$ cat src/rtl/wm_i2s_master.sv
// I2S master serialiser: divides clk down to bclk and sends one
// mono sample per frame on both the left and right slots.
module wm_i2s_master #(
  parameter int BCLK_DIV    = 4,
  parameter int SAMPLE_BITS = 16
) (
  input  logic                   clk,
  input  logic                   rst,
  input  logic                   en,
  input  logic [SAMPLE_BITS-1:0] s_data,
  input  logic                   s_valid,
  output logic                   s_ready,
  output logic                   aud_bclk,
  output logic                   aud_daclrc,
  output logic                   aud_dacdat,
  output logic                   frame_start,
  output logic                   underrun
);

  localparam logic [7:0] DIV_MAX = 8'(BCLK_DIV - 1);
  localparam logic [4:0] SB      = 5'(SAMPLE_BITS);

  logic [7:0]             div_q, div_d;
  logic [5:0]             bit_q, bit_d, bit_n;
  logic [SAMPLE_BITS-1:0] word_q, word_d;
  logic [SAMPLE_BITS-1:0] hold_q, hold_d;
  logic                   full_q, full_d;
  logic                   bclk_d, lrc_d, dat_d;
  logic                   fs_d, ur_d;
  logic                   tick, rise, load, xfer;
  logic [4:0]             slot, idx;
  logic [31:0]            word_x;
  logic                   dat_n;

  assign s_ready = ~full_q;
  assign xfer    = s_valid & ~full_q;
  assign tick    = en & (div_q == DIV_MAX);
  assign rise    = tick & ~aud_bclk;
  assign bit_n   = bit_q + 6'd1;
  assign load    = rise & (bit_n == 6'd0);

  // Slot position is the same for both halves of the frame
  assign slot   = bit_n[4:0];
  assign idx    = SB - slot;
  assign word_x = 32'(word_q);
  assign dat_n  = (slot != 5'd0) && (slot <= SB) ? word_x[idx] : 1'b0;

  always_comb begin
    div_d  = div_q;
    bit_d  = bit_q;
    bclk_d = aud_bclk;
    lrc_d  = aud_daclrc;
    dat_d  = aud_dacdat;
    fs_d   = 1'b0;
    ur_d   = 1'b0;
    word_d = word_q;
    hold_d = hold_q;
    full_d = full_q;

    if (xfer) begin
      hold_d = s_data;
      full_d = 1'b1;
    end else if (load && full_q) begin
      full_d = 1'b0;
    end

    // No bypass: an empty holding register repeats the last word
    if (load) begin
      fs_d = 1'b1;
      if (full_q) word_d = hold_q;
      else        ur_d   = 1'b1;
    end

    unique case (1'b1)
      !en: begin
        div_d  = 8'd0;
        bit_d  = 6'h3f;
        bclk_d = 1'b0;
        lrc_d  = 1'b1;
        dat_d  = 1'b0;
      end
      tick: begin
        div_d  = 8'd0;
        bclk_d = ~aud_bclk;
        if (rise) begin
          bit_d = bit_n;
          lrc_d = bit_n[5];
          dat_d = dat_n;
        end
      end
      default: div_d = div_q + 8'd1;
    endcase
  end

  always_ff @(posedge clk) begin
    if (rst) begin
      div_q       <= 8'd0;
      bit_q       <= 6'h3f;
      aud_bclk    <= 1'b0;
      aud_daclrc  <= 1'b1;
      aud_dacdat  <= 1'b0;
      frame_start <= 1'b0;
      underrun    <= 1'b0;
      word_q      <= '0;
      hold_q      <= '0;
      full_q      <= 1'b0;
    end else begin
      div_q       <= div_d;
      bit_q       <= bit_d;
      aud_bclk    <= bclk_d;
      aud_daclrc  <= lrc_d;
      aud_dacdat  <= dat_d;
      frame_start <= fs_d;
      underrun    <= ur_d;
      word_q      <= word_d;
      hold_q      <= hold_d;
      full_q      <= full_d;
    end
  end

endmodule

$ cat config.mk
export PLATFORM = asap7
export DESIGN_NAME = wm_i2s_master
export DESIGN_NICKNAME = d
export VERILOG_FILES = /design/src/rtl/wm_i2s_master.sv
export SDC_FILE = /design/constraint.sdc
export NUM_CORES = 1
export LEC_CHECK = 0
export BUFFER_PORTS_ARGS = -buffer_cell BUFx2_ASAP7_75t_R
export CORE_MARGIN = 1
export CORE_UTILIZATION = 51
export CORNER = TC
export DETAILED_ROUTE_END_ITERATION = 8
export PLACE_DENSITY = 0.81
export SYNTH_ARGS = -nofsm -noshare
export SYNTH_HDL_FRONTEND = slang
export SYNTH_SLANG_ARGS = --single-unit
$ cat constraint.sdc
# times in ps, capacitances in fF
create_clock -name clk -period 690 [get_ports clk]
set_input_delay 103.5 -clock clk [delete_from_list [all_inputs] [get_ports clk]]
set_output_delay 103.5 -clock clk [all_outputs]
set_load 5 [all_outputs]
==> metrics.md, run 1 <==
| Metric | Value |
|---|---|
| Clock period minus worst slack | `between 400 and 500 ps` |
| Setup_tns | `0 ps` |
| Slew HR | `0.1604` |
| Final period util | `0.6145` |
| Critical path startpoint category | `flop` |
| Yosys reg bits | `just over 50` |
| M2 WL | `193 microns` |
| Post-route cell area | `35.49 sq um` |
| Layout cell share with drive strength beyond 1 | `0.3434` |
| Critical Path Sink Type | `flop` |
| Most frequent cells in the layout | `51 x DFFHQNx1, 50 x NAND2x1, 39 x OA211x2` |
| Hold Buf Count CTS | `0` |
| Post-Synthesis Cells | `248` |
| Post-CTS Setup Bufs | `0` |
| Worst hold path type | `primary input to flop` |
| Routed WL | `450 microns` |
| Initial Util | `0.5284` |
| Global-route total usage across every layer | `0.05864` |
| Clock Latency Late Sink | `59 ps` |
| Final Net Count | `284` |
| Crit path DAT | `483 ps` |
| Rows | `29` |
| DR vias/cell | `6.211` |
| PwrDens | `4051 nW/um^2` |
| Status | `complete, no violations` |
| Syn Std Cell Area | `33.07 sq um` |
| First-pass GRT wire length | `roughly 780 microns` |
| YS warnings | `1` |
| Post-cts sizing count | `0` |
| Setup Viol. Count Final | `0` |
| Worst vdd ir | `roughly 1100 uV` |
| Reg2Reg Setup Slack | `266 ps` |
| Hold Path Depth | `2` |
| Slowest CP cell | `OR5x1` |
| M3 WL | `around 200 microns` |
| I/O Buffers | `25` |
| CTS buffer count | `5` |
| IO Pins | `26` |
| Reg2Reg Depth | `4` |
| Placed cell area | `34.82 sq um` |
| Ant diodes | `0` |
| Clock buffer depth | `2` |
| RD Place Congestion | `about 0.54` |
| CP max FO | `33` |
| Sequential share of the synthesized area | `0.4497` |
| DRC viols | `0` |
| M4 WL | `42 microns` |
| Core footprint | `62.58 sq um` |
| R2R Path End | `full_q` |
| Slew Limit Fails | `0` |
| Routed len/inst | `about 1.4 microns` |
| Clk_skew | `6.641 ps` |
| Drt first pass iters | `4` |
| Area Overhead vs Synth | `7.321%` |
| CTS Root Cell | `BUFx2` |
| HP Start | `en` |
| Yosys cell types | `26` |
| Initial DRC count | `41` |
| Pleak | `~32 nW` |
| Vias in the first global route | `1887` |
| Critical Path RT | `749 ps` |
| Post-DRT Antenna Nets | `0` |
| Die H | `around 10 microns` |
| CTS tree | `done` |
| Worst slew pin tran | `268.7 ps` |
| Endpoints failing hold | `0` |
| Dpl hpwl | `328.5 microns` |
| Syn_nets | `between 200 and 300` |
| Die W | `10.05 microns` |
| Most common cell after layout, fill and taps aside | `DFFHQNx1` |
| H-tree depth | `2` |
| Crit Path Class | `flop to flop` |
| Maxcap violations | `0` |
| Die Area | `101.0 sq um` |
| Reg2reg start | `div_q[0]` |
| Largest net degree at the start of global routing | `41` |
| Fmax | `2.358 GHz` |
| Unrepaired setup endpoints after global routing | `no` |
| GRT overflow | `0` |
| # clock sinks | `51` |
| Vias post-DR | `2006` |
| Max incr delay on CP | `144 ps` |
| Clk pin slew, worst setup/hold paths | `47 ps` |
| Top cell by count, worst path | `OR5x1` |
| Worst Hold Path EP | `div_q[1]` |
| Worst-path cell chain | `OR2x2 > OR5x1 > OR5x1 > OA211x2` |
| Mean Syn Cell Area | `0.1333 sq um` |
sequential cells by signal, summed over array words and instances, names as in the netlist, 5 cells and up:
| signal | cells |
|---|---|
| word_q | 16 |
| hold_q | 16 |
| bit_q | 5 |
| div_q | 8 |
logic make-up after synthesis:
kind of cell | count (synthesis) | share of synthesized area
and+or+nand+nor | 90 | 0.2487
buffers and inverters | 50 | 0.09877
AOI/OAI and AO/OA | 52 | 0.1786
xor gates and xnor gates | 5 | 0.02425
DFF | 51 | 0.4497
power by group:
| group | total [mW] | leakage [nW] | internal [mW] | switching (mW) |
|---|---|---|---|---|
| clock network | 0.0404 | 0.708 | 0.0118 | 0.0287 |
| logic | 0.0117 | 19.7 | 0.00613 | 0.00551 |
| registers | 0.0917 | 11.3 | 0.0896 | 0.00207 |
critical path: cells and delay by family, from the launching register on:
kind	cells	cell delay (ps)
DFF	1	76
and+or+nand+nor	3	245
AOI/OAI and AO/OA	1	95
how the worst max path moves through the flow:
stage	start	end	slack (ps)	cells after the start
after floorplan	en	word_q[7]	357	8
after global placement	en	full_q	229	5
after detailed placement	en	full_q	227	5
after CTS	div_q[0]	full_q	269	4
after global routing	div_q[0]	full_q	256	4
final	div_q[0]	full_q	266	4
final cells by class:
cell class	count	area (sq um)
fill	316	27.09
multi-input combinational	147	14.93
sequential	51	14.87
timing repair buffer	25	1.823
tap	58	1.691
inverter	34	1.502
clock buffer	6	0.4811
clock inverter	2	0.1895
metrics by stage:
stage	std cells	worst slack, ps	hold WS (ps)	power, mW	utilization
after global routing	323	256.4	61.33	0.1476	0.5671
after global placement	315	228.9	69.71	0.1073	0.5564
final	323	266.0	63.16	0.1438	0.5671
after detailed placement	315	226.9	70.33	0.1073	0.5564
after CTS	323	268.7	62.42	0.1443	0.5671
after floorplan	248	356.7	66.66	0.1046	-
synthesized netlist by cell type:
cell / number / share of area
AND2x2: 2 / 0.0053
AND3x1: 8 / 0.021
AND4x1: 6 / 0.019
AND4x2: 1 / 0.0035
AND5x1: 2 / 0.0071
AO21x1: 5 / 0.013
AO221x1: 1 / 0.0044
BUFx12f: 2 / 0.016
BUFx2: 11 / 0.024
BUFx6f: 3 / 0.013
DFFHQNx1: 51 / 0.45
INVx1: 33 / 0.044
INVx2: 1 / 0.0018
NAND2x1: 50 / 0.13
NAND3x1: 1 / 0.0049
NOR2x1: 4 / 0.011
OA211x2: 39 / 0.14
OA21x2: 3 / 0.0093
OAI21x1: 4 / 0.014
OR2x2: 6 / 0.016
OR3x1: 6 / 0.016
OR4x1: 1 / 0.0031
OR4x2: 1 / 0.0035
OR5x1: 2 / 0.0071
XNOR2x2: 3 / 0.015
XOR2x2: 2 / 0.0097
metal layers:
metal  track usage  up-vias  share of wire
M2          0.1362     1044           0.43
M4         0.02776       18          0.093
M6               0        0              0
M1               -      863              -
M5         0.01957        0          0.031
M7               0        -              0
M3          0.1047       81           0.45
Power figures use the tool's default switching activity.
==> run 2: changes to the inputs <==
- PLACE_DENSITY: 0.81 -> 0.84
- clock period: 690 -> 360 ps (I/O delays scaled with it)
==> run 2 against run 1 <==
Worst setup slack worse by 230 ps. Non-clock buffer count up 5. Clock skew down 0.57 ps. Critical path type unchanged. Highest routed layer unchanged.
==> metrics.md, run 2 (synthesis gave the netlist of run 1 again) <==
| Metric | Value |
|---|---|
| Die H | `10.05 microns (unchanged)` |
| DR vias/cell | `6.372 (+2.6%)` |
| Area Overhead vs Synth | `8.643%` |
| Hold Path Depth | `2 (unchanged)` |
| Slew Limit Fails | `0 (unchanged)` |
| Global-route total usage across every layer | `0.06070 (+0.002066)` |
| Reg2Reg Depth | `6 (+2)` |
| I/O Buffers | `25 (unchanged)` |
| Die Area | `101.0 sq um (unchanged)` |
| Drt first pass iters | `3 (-1)` |
| Status | `complete, no violations` |
| Routed WL | `469 microns (+4.2%)` |
| DP Cell Count | `320 (+1.6%)` |
| Critical Path RT | `406 ps (-343 ps)` |
| Layout cell share with drive strength beyond 1 | `0.3556 (+0.01216)` |
| Sequential cell area | `14.87 sq um (unchanged)` |
| Top cell by count, worst path | `OR5x1` |
| Vias in the first global route | `1970 (+4.4%)` |
| CTS Root Cell | `BUFx2` |
| Maxcap violations | `0 (unchanged)` |
| Crit Path Class | `flop to flop` |
| Post-CTS Setup Bufs | `0 (unchanged)` |
| Fmax | `3.053 GHz (+29%)` |
| Worst vdd ir | `1874 uV (+70%)` |
| Vias post-DR | `2090 (+4.2%)` |
| CTS buffer count | `5 (unchanged)` |
| # clock sinks | `51 (unchanged)` |
| Reg2reg start | `div_q[1]` |
| Pleak | `32.50 nW (+2.6%)` |
| Clock period minus worst slack | `327.5 ps (-96.52 ps)` |
| Setup Viol. Count Final | `0 (unchanged)` |
| Utilization after layout | `0.5741 (+0.006989)` |
| Core footprint | `62.58 sq um (unchanged)` |
| Crit path DAT | `374 ps (-110 ps)` |
| Worst Hold Path EP | `div_q[1]` |
| Routed len/inst | `1.430 microns (+2.6%)` |
| CTS tree | `done` |
| Largest registers | `hold_q x16, word_q x16, div_q x8` |
| Max incr delay on CP | `74 ps (-70 ps)` |
| Clock Latency Late Sink | `59 ps (about the same)` |
| Final period util | `0.9097 (+0.2952)` |
| Slowest CP cell | `DFFHQNx1` |
| Post-cts sizing count | `0 (unchanged)` |
| DRC viols | `0 (unchanged)` |
| Hold_ws | `13.95 ps (-49.21 ps)` |
| Largest net degree at the start of global routing | `37 (-9.8%)` |
| Worst slew pin tran | `104.9 ps (-163.8 ps)` |
| Endpoints failing hold | `0 (unchanged)` |
| Most frequent cells in the layout | `51 x DFFHQNx1, 50 x NAND2x1, 39 x OA211x2` |
| Fillcell total | `325 (+2.8%)` |
| Most common cell after layout, fill and taps aside | `DFFHQNx1` |
| Setup_tns | `0 ps (unchanged)` |
| Die W | `10.05 microns (unchanged)` |
| H-tree depth | `2 (unchanged)` |
| Critical path startpoint category | `flop` |
| Initial DRC count | `76 (+85%)` |
| First-pass GRT wire length | `801 microns (+3.0%)` |
| Clock buffer depth | `2 (unchanged)` |
| PwrDens | `7712 nW/um^2 (+90%)` |
| Multi-input gate area | `14.93 sq um (unchanged)` |
| CP max FO | `33 (unchanged)` |
| IO Pins | `26 (unchanged)` |
| Worst hold path type | `primary input to flop` |
| Initial Util | `0.5284 (unchanged)` |
| WP buf/inv | `1 (+1)` |
| Post-DRT Antenna Nets | `0 (unchanged)` |
| Unrepaired setup endpoints after global routing | `no` |
| GRT overflow | `0 (unchanged)` |
| Clk pin slew, worst setup/hold paths | `47 ps (about the same)` |
| Final Net Count | `289 (+1.8%)` |
| Ant diodes | `0 (unchanged)` |
| HP Start | `en` |
| Power, Total | `277.1 uW (+93%)` |
| R2R Path End | `word_q[8]` |
| CP delay by family, top | `simple AND/OR/NAND/NOR gates` |
| Dpl hpwl | `334.3 microns (+1.8%)` |
| Reg2Reg Setup Slack | `32 ps (-233 ps)` |
| Post-Layout Cell Count | `328 (+1.5%)` |
| Critical Path Sink Type | `flop` |
| RD Place Congestion | `0.5221 (-4.0%)` |
| Slew HR | `0.6722 (+0.5117)` |
| Clk_skew | `6.067 ps (-0.5740 ps)` |
| Hold Buf Count CTS | `0 (unchanged)` |
| Worst-path cell chain | `OR2x2 > OR5x1 > OR5x1 > BUFx3 > NAND2x1 > OA211x2` |
| Rows | `29 (unchanged)` |
[run 2: cell count changes in the layout (fill, tap and decap cells not counted), sizes merged]
cell,before,now
BUF,31,36
[run 2: final cells by class]
cell class                 count  share of cell area
sequential                    51              0.4140
tap                           58             0.04708
clock buffer                   6             0.01339
multi-input combinational    147              0.4156
timing repair buffer          30             0.06291
clock inverter                 2            0.005276
inverter                      34             0.04180
[run 2: through the flow]
stage / area (sq um) / worst slack [ps]
5_1_grt: 35.93 / 26.87
6_report: 35.93 / 32.49
4_1_cts: 35.93 / 40.58
3_3_place_gp: 35.25 / 50.70
3_5_place_dp: 35.25 / 46.61
2_1_floorplan: 33.07 / 46.59
[run 2: metal layers]
| layer | up-vias | wire length [microns] | global-route usage |
|---|---|---|---|
| M5 | 0 | 15 | 0.02170 |
| M3 | 79 | 221 | 0.1122 |
| M4 | 16 | 37 | 0.02531 |
| M2 | 1122 | 194 | 0.1382 |
| M7 | - | 0 | 0 |
| M6 | 0 | 0 | 0 |
| M1 | 873 | - | - |
[run 2: worst max-delay path by stage]
stage | startpoint | endpoint | slack (ps) | cells past startpoint
after detailed placement | div_q[0] | word_q[10] | 47 | 6
after CTS | div_q[0] | word_q[10] | 41 | 6
after floorplan | div_q[0] | word_q[7] | 47 | 8
after global placement | en | word_q[3] | 51 | 7
after global routing | div_q[0] | word_q[8] | 27 | 6
final | div_q[1] | word_q[8] | 32 | 6
[run 2: where the power goes]
| group | switching, mW | leakage (nW) | internal [mW] |
|---|---|---|---|
| registers | 0.00404 | 11.3 | 0.172 |
| logic | 0.0109 | 20.5 | 0.0116 |
| clock network | 0.0562 | 0.708 | 0.0226 |
==> run 3: changes to the inputs <==
- ABC_AREA: unset -> 1
- PLACE_DENSITY: 0.84 -> 0.83
==> run 3 against run 2 <==
Routed wire length grew 11%. Sequential power about the same. Global-route usage is 0.057 points higher. Critical path depth up 2. Combinational power grew 86%. Area after synthesis is 14% higher. First-iteration DRC count decreased by 55%. Final area increased by 16%.
==> metrics.md, run 3 <==
| Metric | Value |
|---|---|
| Setup Viol. Count Final | `0 (unchanged)` |
| Routed len/inst | `1.384 microns (-3.2%)` |
| CTS tree | `done` |
| Critical path startpoint category | `flop` |
| Syn Std Cell Area | `37.72 sq um (+14%)` |
| Fillcell total | `360 (+11%)` |
| Crit path depth | `8 (+2)` |
| Critical Path RT | `405 ps (about the same)` |
| Vias post-DR | `2251 (+7.7%)` |
| Initial DRC count | `34 (-55%)` |
| Most frequent cells in the layout | `51 x DFFHQNx1, 43 x NAND2x1, 33 x INVx1` |
| Reg2Reg Depth | `8 (+2)` |
| Crit path DAT | `331 ps (-42 ps)` |
| Die H | `10.60 microns (+5.4%)` |
| Post-route cell area | `41.57 sq um (+16%)` |
| Unrepaired setup endpoints after global routing | `no` |
| Dpl hpwl | `392.3 microns (+17%)` |
| Clk_skew | `7.255 ps (+1.188 ps)` |
| Slew Limit Fails | `0 (unchanged)` |
| Drt first pass iters | `2 (-1)` |
| Worst slew pin tran | `114.1 ps (+9.240 ps)` |
| R2R Path End | `word_q[1]` |
| Syn_nets | `307 (+15%)` |
| Multi-input gate area | `19.95 sq um (+34%)` |
| Crit Path Class | `flop to flop` |
| Max incr delay on CP | `90 ps (+15 ps)` |
| Yosys reg bits | `51 (unchanged)` |
| Final Net Count | `332 (+15%)` |
| Critical Path Sink Type | `flop` |
| Async S/R FF share, synth | `0 (unchanged)` |
| H-tree depth | `2 (unchanged)` |
| Hold Buf Count CTS | `0 (unchanged)` |
| PwrDens | `7547 nW/um^2 (-2.1%)` |
| Die Area | `112.3 sq um (+11%)` |
| Fmax | `3.487 GHz (+14%)` |
| Worst vdd ir | `2037 uV (+8.7%)` |
| Mean Syn Cell Area | `0.1314 sq um (-1.4%)` |
| CTS Root Cell | `BUFx2` |
| Routed WL | `519 microns (+11%)` |
| Yosys cell types | `26 (unchanged)` |
| IO Pins | `26 (unchanged)` |
| YS warnings | `1 (unchanged)` |
| CP delay by family, top | `simple AND/OR/NAND/NOR gates` |
| Worst hold path type | `primary input to flop` |
| Die W | `10.60 microns (+5.4%)` |
| Status | `complete, no violations` |
| CP max FO | `10 (-70%)` |
| Hold Path Depth | `2 (unchanged)` |
| Setup_tns | `0 ps (unchanged)` |
| DRC viols | `0 (unchanged)` |
| Global-route total usage across every layer | `0.06128 (+0.0005727)` |
| Count leader, synth | `DFFHQNx1` |
| GRT overflow | `0 (unchanged)` |
| Largest net degree at the start of global routing | `35 (-5.4%)` |
| Sequential share of the synthesized area | `0.3943 (-0.05546)` |
| I/O Buffers | `25 (unchanged)` |
| Worst-path cell chain | `NOR2x2 > AND3x2 > NAND2x1 > NOR2x1 > NAND2x2 > BUFx3 > OAI21x1 > NOR2x2` |
| Area leader, netlist | `DFFHQNx1` |
| Most common cell after layout, fill and taps aside | `DFFHQNx1` |
| Setup crit start | `bit_q[1]` |
| Endpoints failing hold | `0 (unchanged)` |
| Layout cell share with drive strength beyond 1 | `0.3706 (+0.01505)` |
| Post-CTS Setup Bufs | `0 (unchanged)` |
| Synth Flop Type | `DFFHQNx1` |
| Area Overhead vs Synth | `10.21%` |
| Rows | `31 (+6.9%)` |
| Post-DRT Antenna Nets | `0 (unchanged)` |
| Reg2Reg Setup Slack | `73 ps (+41 ps)` |
| Power, Total | `313.7 uW (+13%)` |
| Pre-CTS setup slack | `78.15 ps (+31.54 ps)` |
| Placed cell area | `40.68 sq um (+15%)` |
| Largest registers | `hold_q x16, word_q x16, div_q x8` |
| Maxcap violations | `0 (unchanged)` |
| Slew HR | `0.6433 (-0.02887)` |
| Clock buffer depth | `2 (unchanged)` |
| Post-cts sizing count | `0 (unchanged)` |
| RD Place Congestion | `0.5317 (+1.8%)` |
| Share of the synthesized area in the top cell type | `0.3943 (-0.05546)` |
| Initial Util | `0.5282 (about the same)` |
| Clk pin slew, worst setup/hold paths | `49 ps (+2 ps)` |
| WP buf/inv | `1 (unchanged)` |
| Sequential cell area | `14.87 sq um (unchanged)` |
| Post-Synthesis Cells | `287 (+16%)` |
| Clock period minus worst slack | `286.8 ps (-40.75 ps)` |
| First-pass GRT wire length | `905 microns (+13%)` |
| CP endpoint | `word_q[1]` |
| Reg2reg start | `bit_q[1]` |
| Core footprint | `71.41 sq um (+14%)` |
| Setup ws final | `73.25 ps (+40.75 ps)` |
| Slowest CP cell | `DFFHQNx1` |
| Pleak | `35.36 nW (+8.8%)` |
| # clock sinks | `51 (unchanged)` |
| Hold_ws | `13.37 ps (-0.5768 ps)` |
| Post-synth top cells | `51 x DFFHQNx1, 43 x NAND2x1, 33 x INVx1` |
| Ranking of synthesized cells by area | `DFFHQNx1 39%, NAND2x1 10%, NOR2x2 6.2%, OAI21x1 6.2%, OA211x2 4.9%` |
| Ant diodes | `0 (unchanged)` |
| Vias in the first global route | `2188 (+11%)` |
| Top cell by count, worst path | `NOR2x2` |
| Final period util | `0.7965 (-0.1132)` |
| Clock Latency Late Sink | `60 ps (about the same)` |
| DR vias/cell | `6.003 (-5.8%)` |
| CTS buffer count | `5 (unchanged)` |
run 3: cell type report:
type / count / share of cell area
multi-input combinational: 186 / 0.4798
clock buffer: 7 / 0.01859
clock inverter: 1 / 0.002806
timing repair buffer: 30 / 0.05577
inverter: 38 / 0.04174
sequential: 51 / 0.3578
tap: 62 / 0.04349
run 3: kinds of logic (layout without fill, tap and decap cells):
family                 count (synthesis)  in the layout  synth area share
XOR/XNOR                               7              7           0.02976
AND/OR/NAND/NOR                      115            115            0.3061
AO/OA/AOI/OAI                         64             64            0.1929
flip-flops                            51             51            0.3943
buffers and inverters                 50             76           0.07692
run 3: how the worst min path moves through the flow:
stage                     startpoint    endpoint  slack (ps)
after detailed placement   word_q[8]   word_q[8]          70
after global routing             rst  aud_dacdat          12
after floorplan                   en  aud_daclrc          66
after global placement      div_q[6]    div_q[6]          69
after CTS                        rst  aud_dacdat          13
final                            rst  aud_dacdat          13
run 3: per-stage QoR:
stage	instances	util
2_1_floorplan	287	-
3_3_place_gp	367	0.5696
3_5_place_dp	367	0.5696
4_1_cts	375	0.5821
5_1_grt	375	0.5821
6_report	375	0.5821
run 3: where the power goes:
part           total (mW)  switching [mW]  internal [mW]  leakage (nW)
clock              0.0947          0.0552         0.0396          1.11
combinational      0.0418          0.0223         0.0195          23.0
sequential          0.177         0.00492          0.172          11.3
run 3: per-layer routing:
layer | track usage | wire length, microns | share of wire | vias to the layer above
M1 | - | - | - | 962
M2 | 0.1328 | 207 | 0.40 | 1206
M3 | 0.1245 | 262 | 0.50 | 67
M4 | 0.02358 | 34 | 0.066 | 16
M5 | 0.01737 | 14 | 0.027 | 0
M6 | 0 | 0 | 0 | 0
M7 | 0 | 0 | 0 | -
run 3: worst register-to-register path: cells and delay by family (launching register included):
kind	cells	stage delay [ps]
buffers and inverters	1	36
AO/OA/AOI/OAI	1	18
flip-flops	1	90
AND/OR/NAND/NOR	6	130
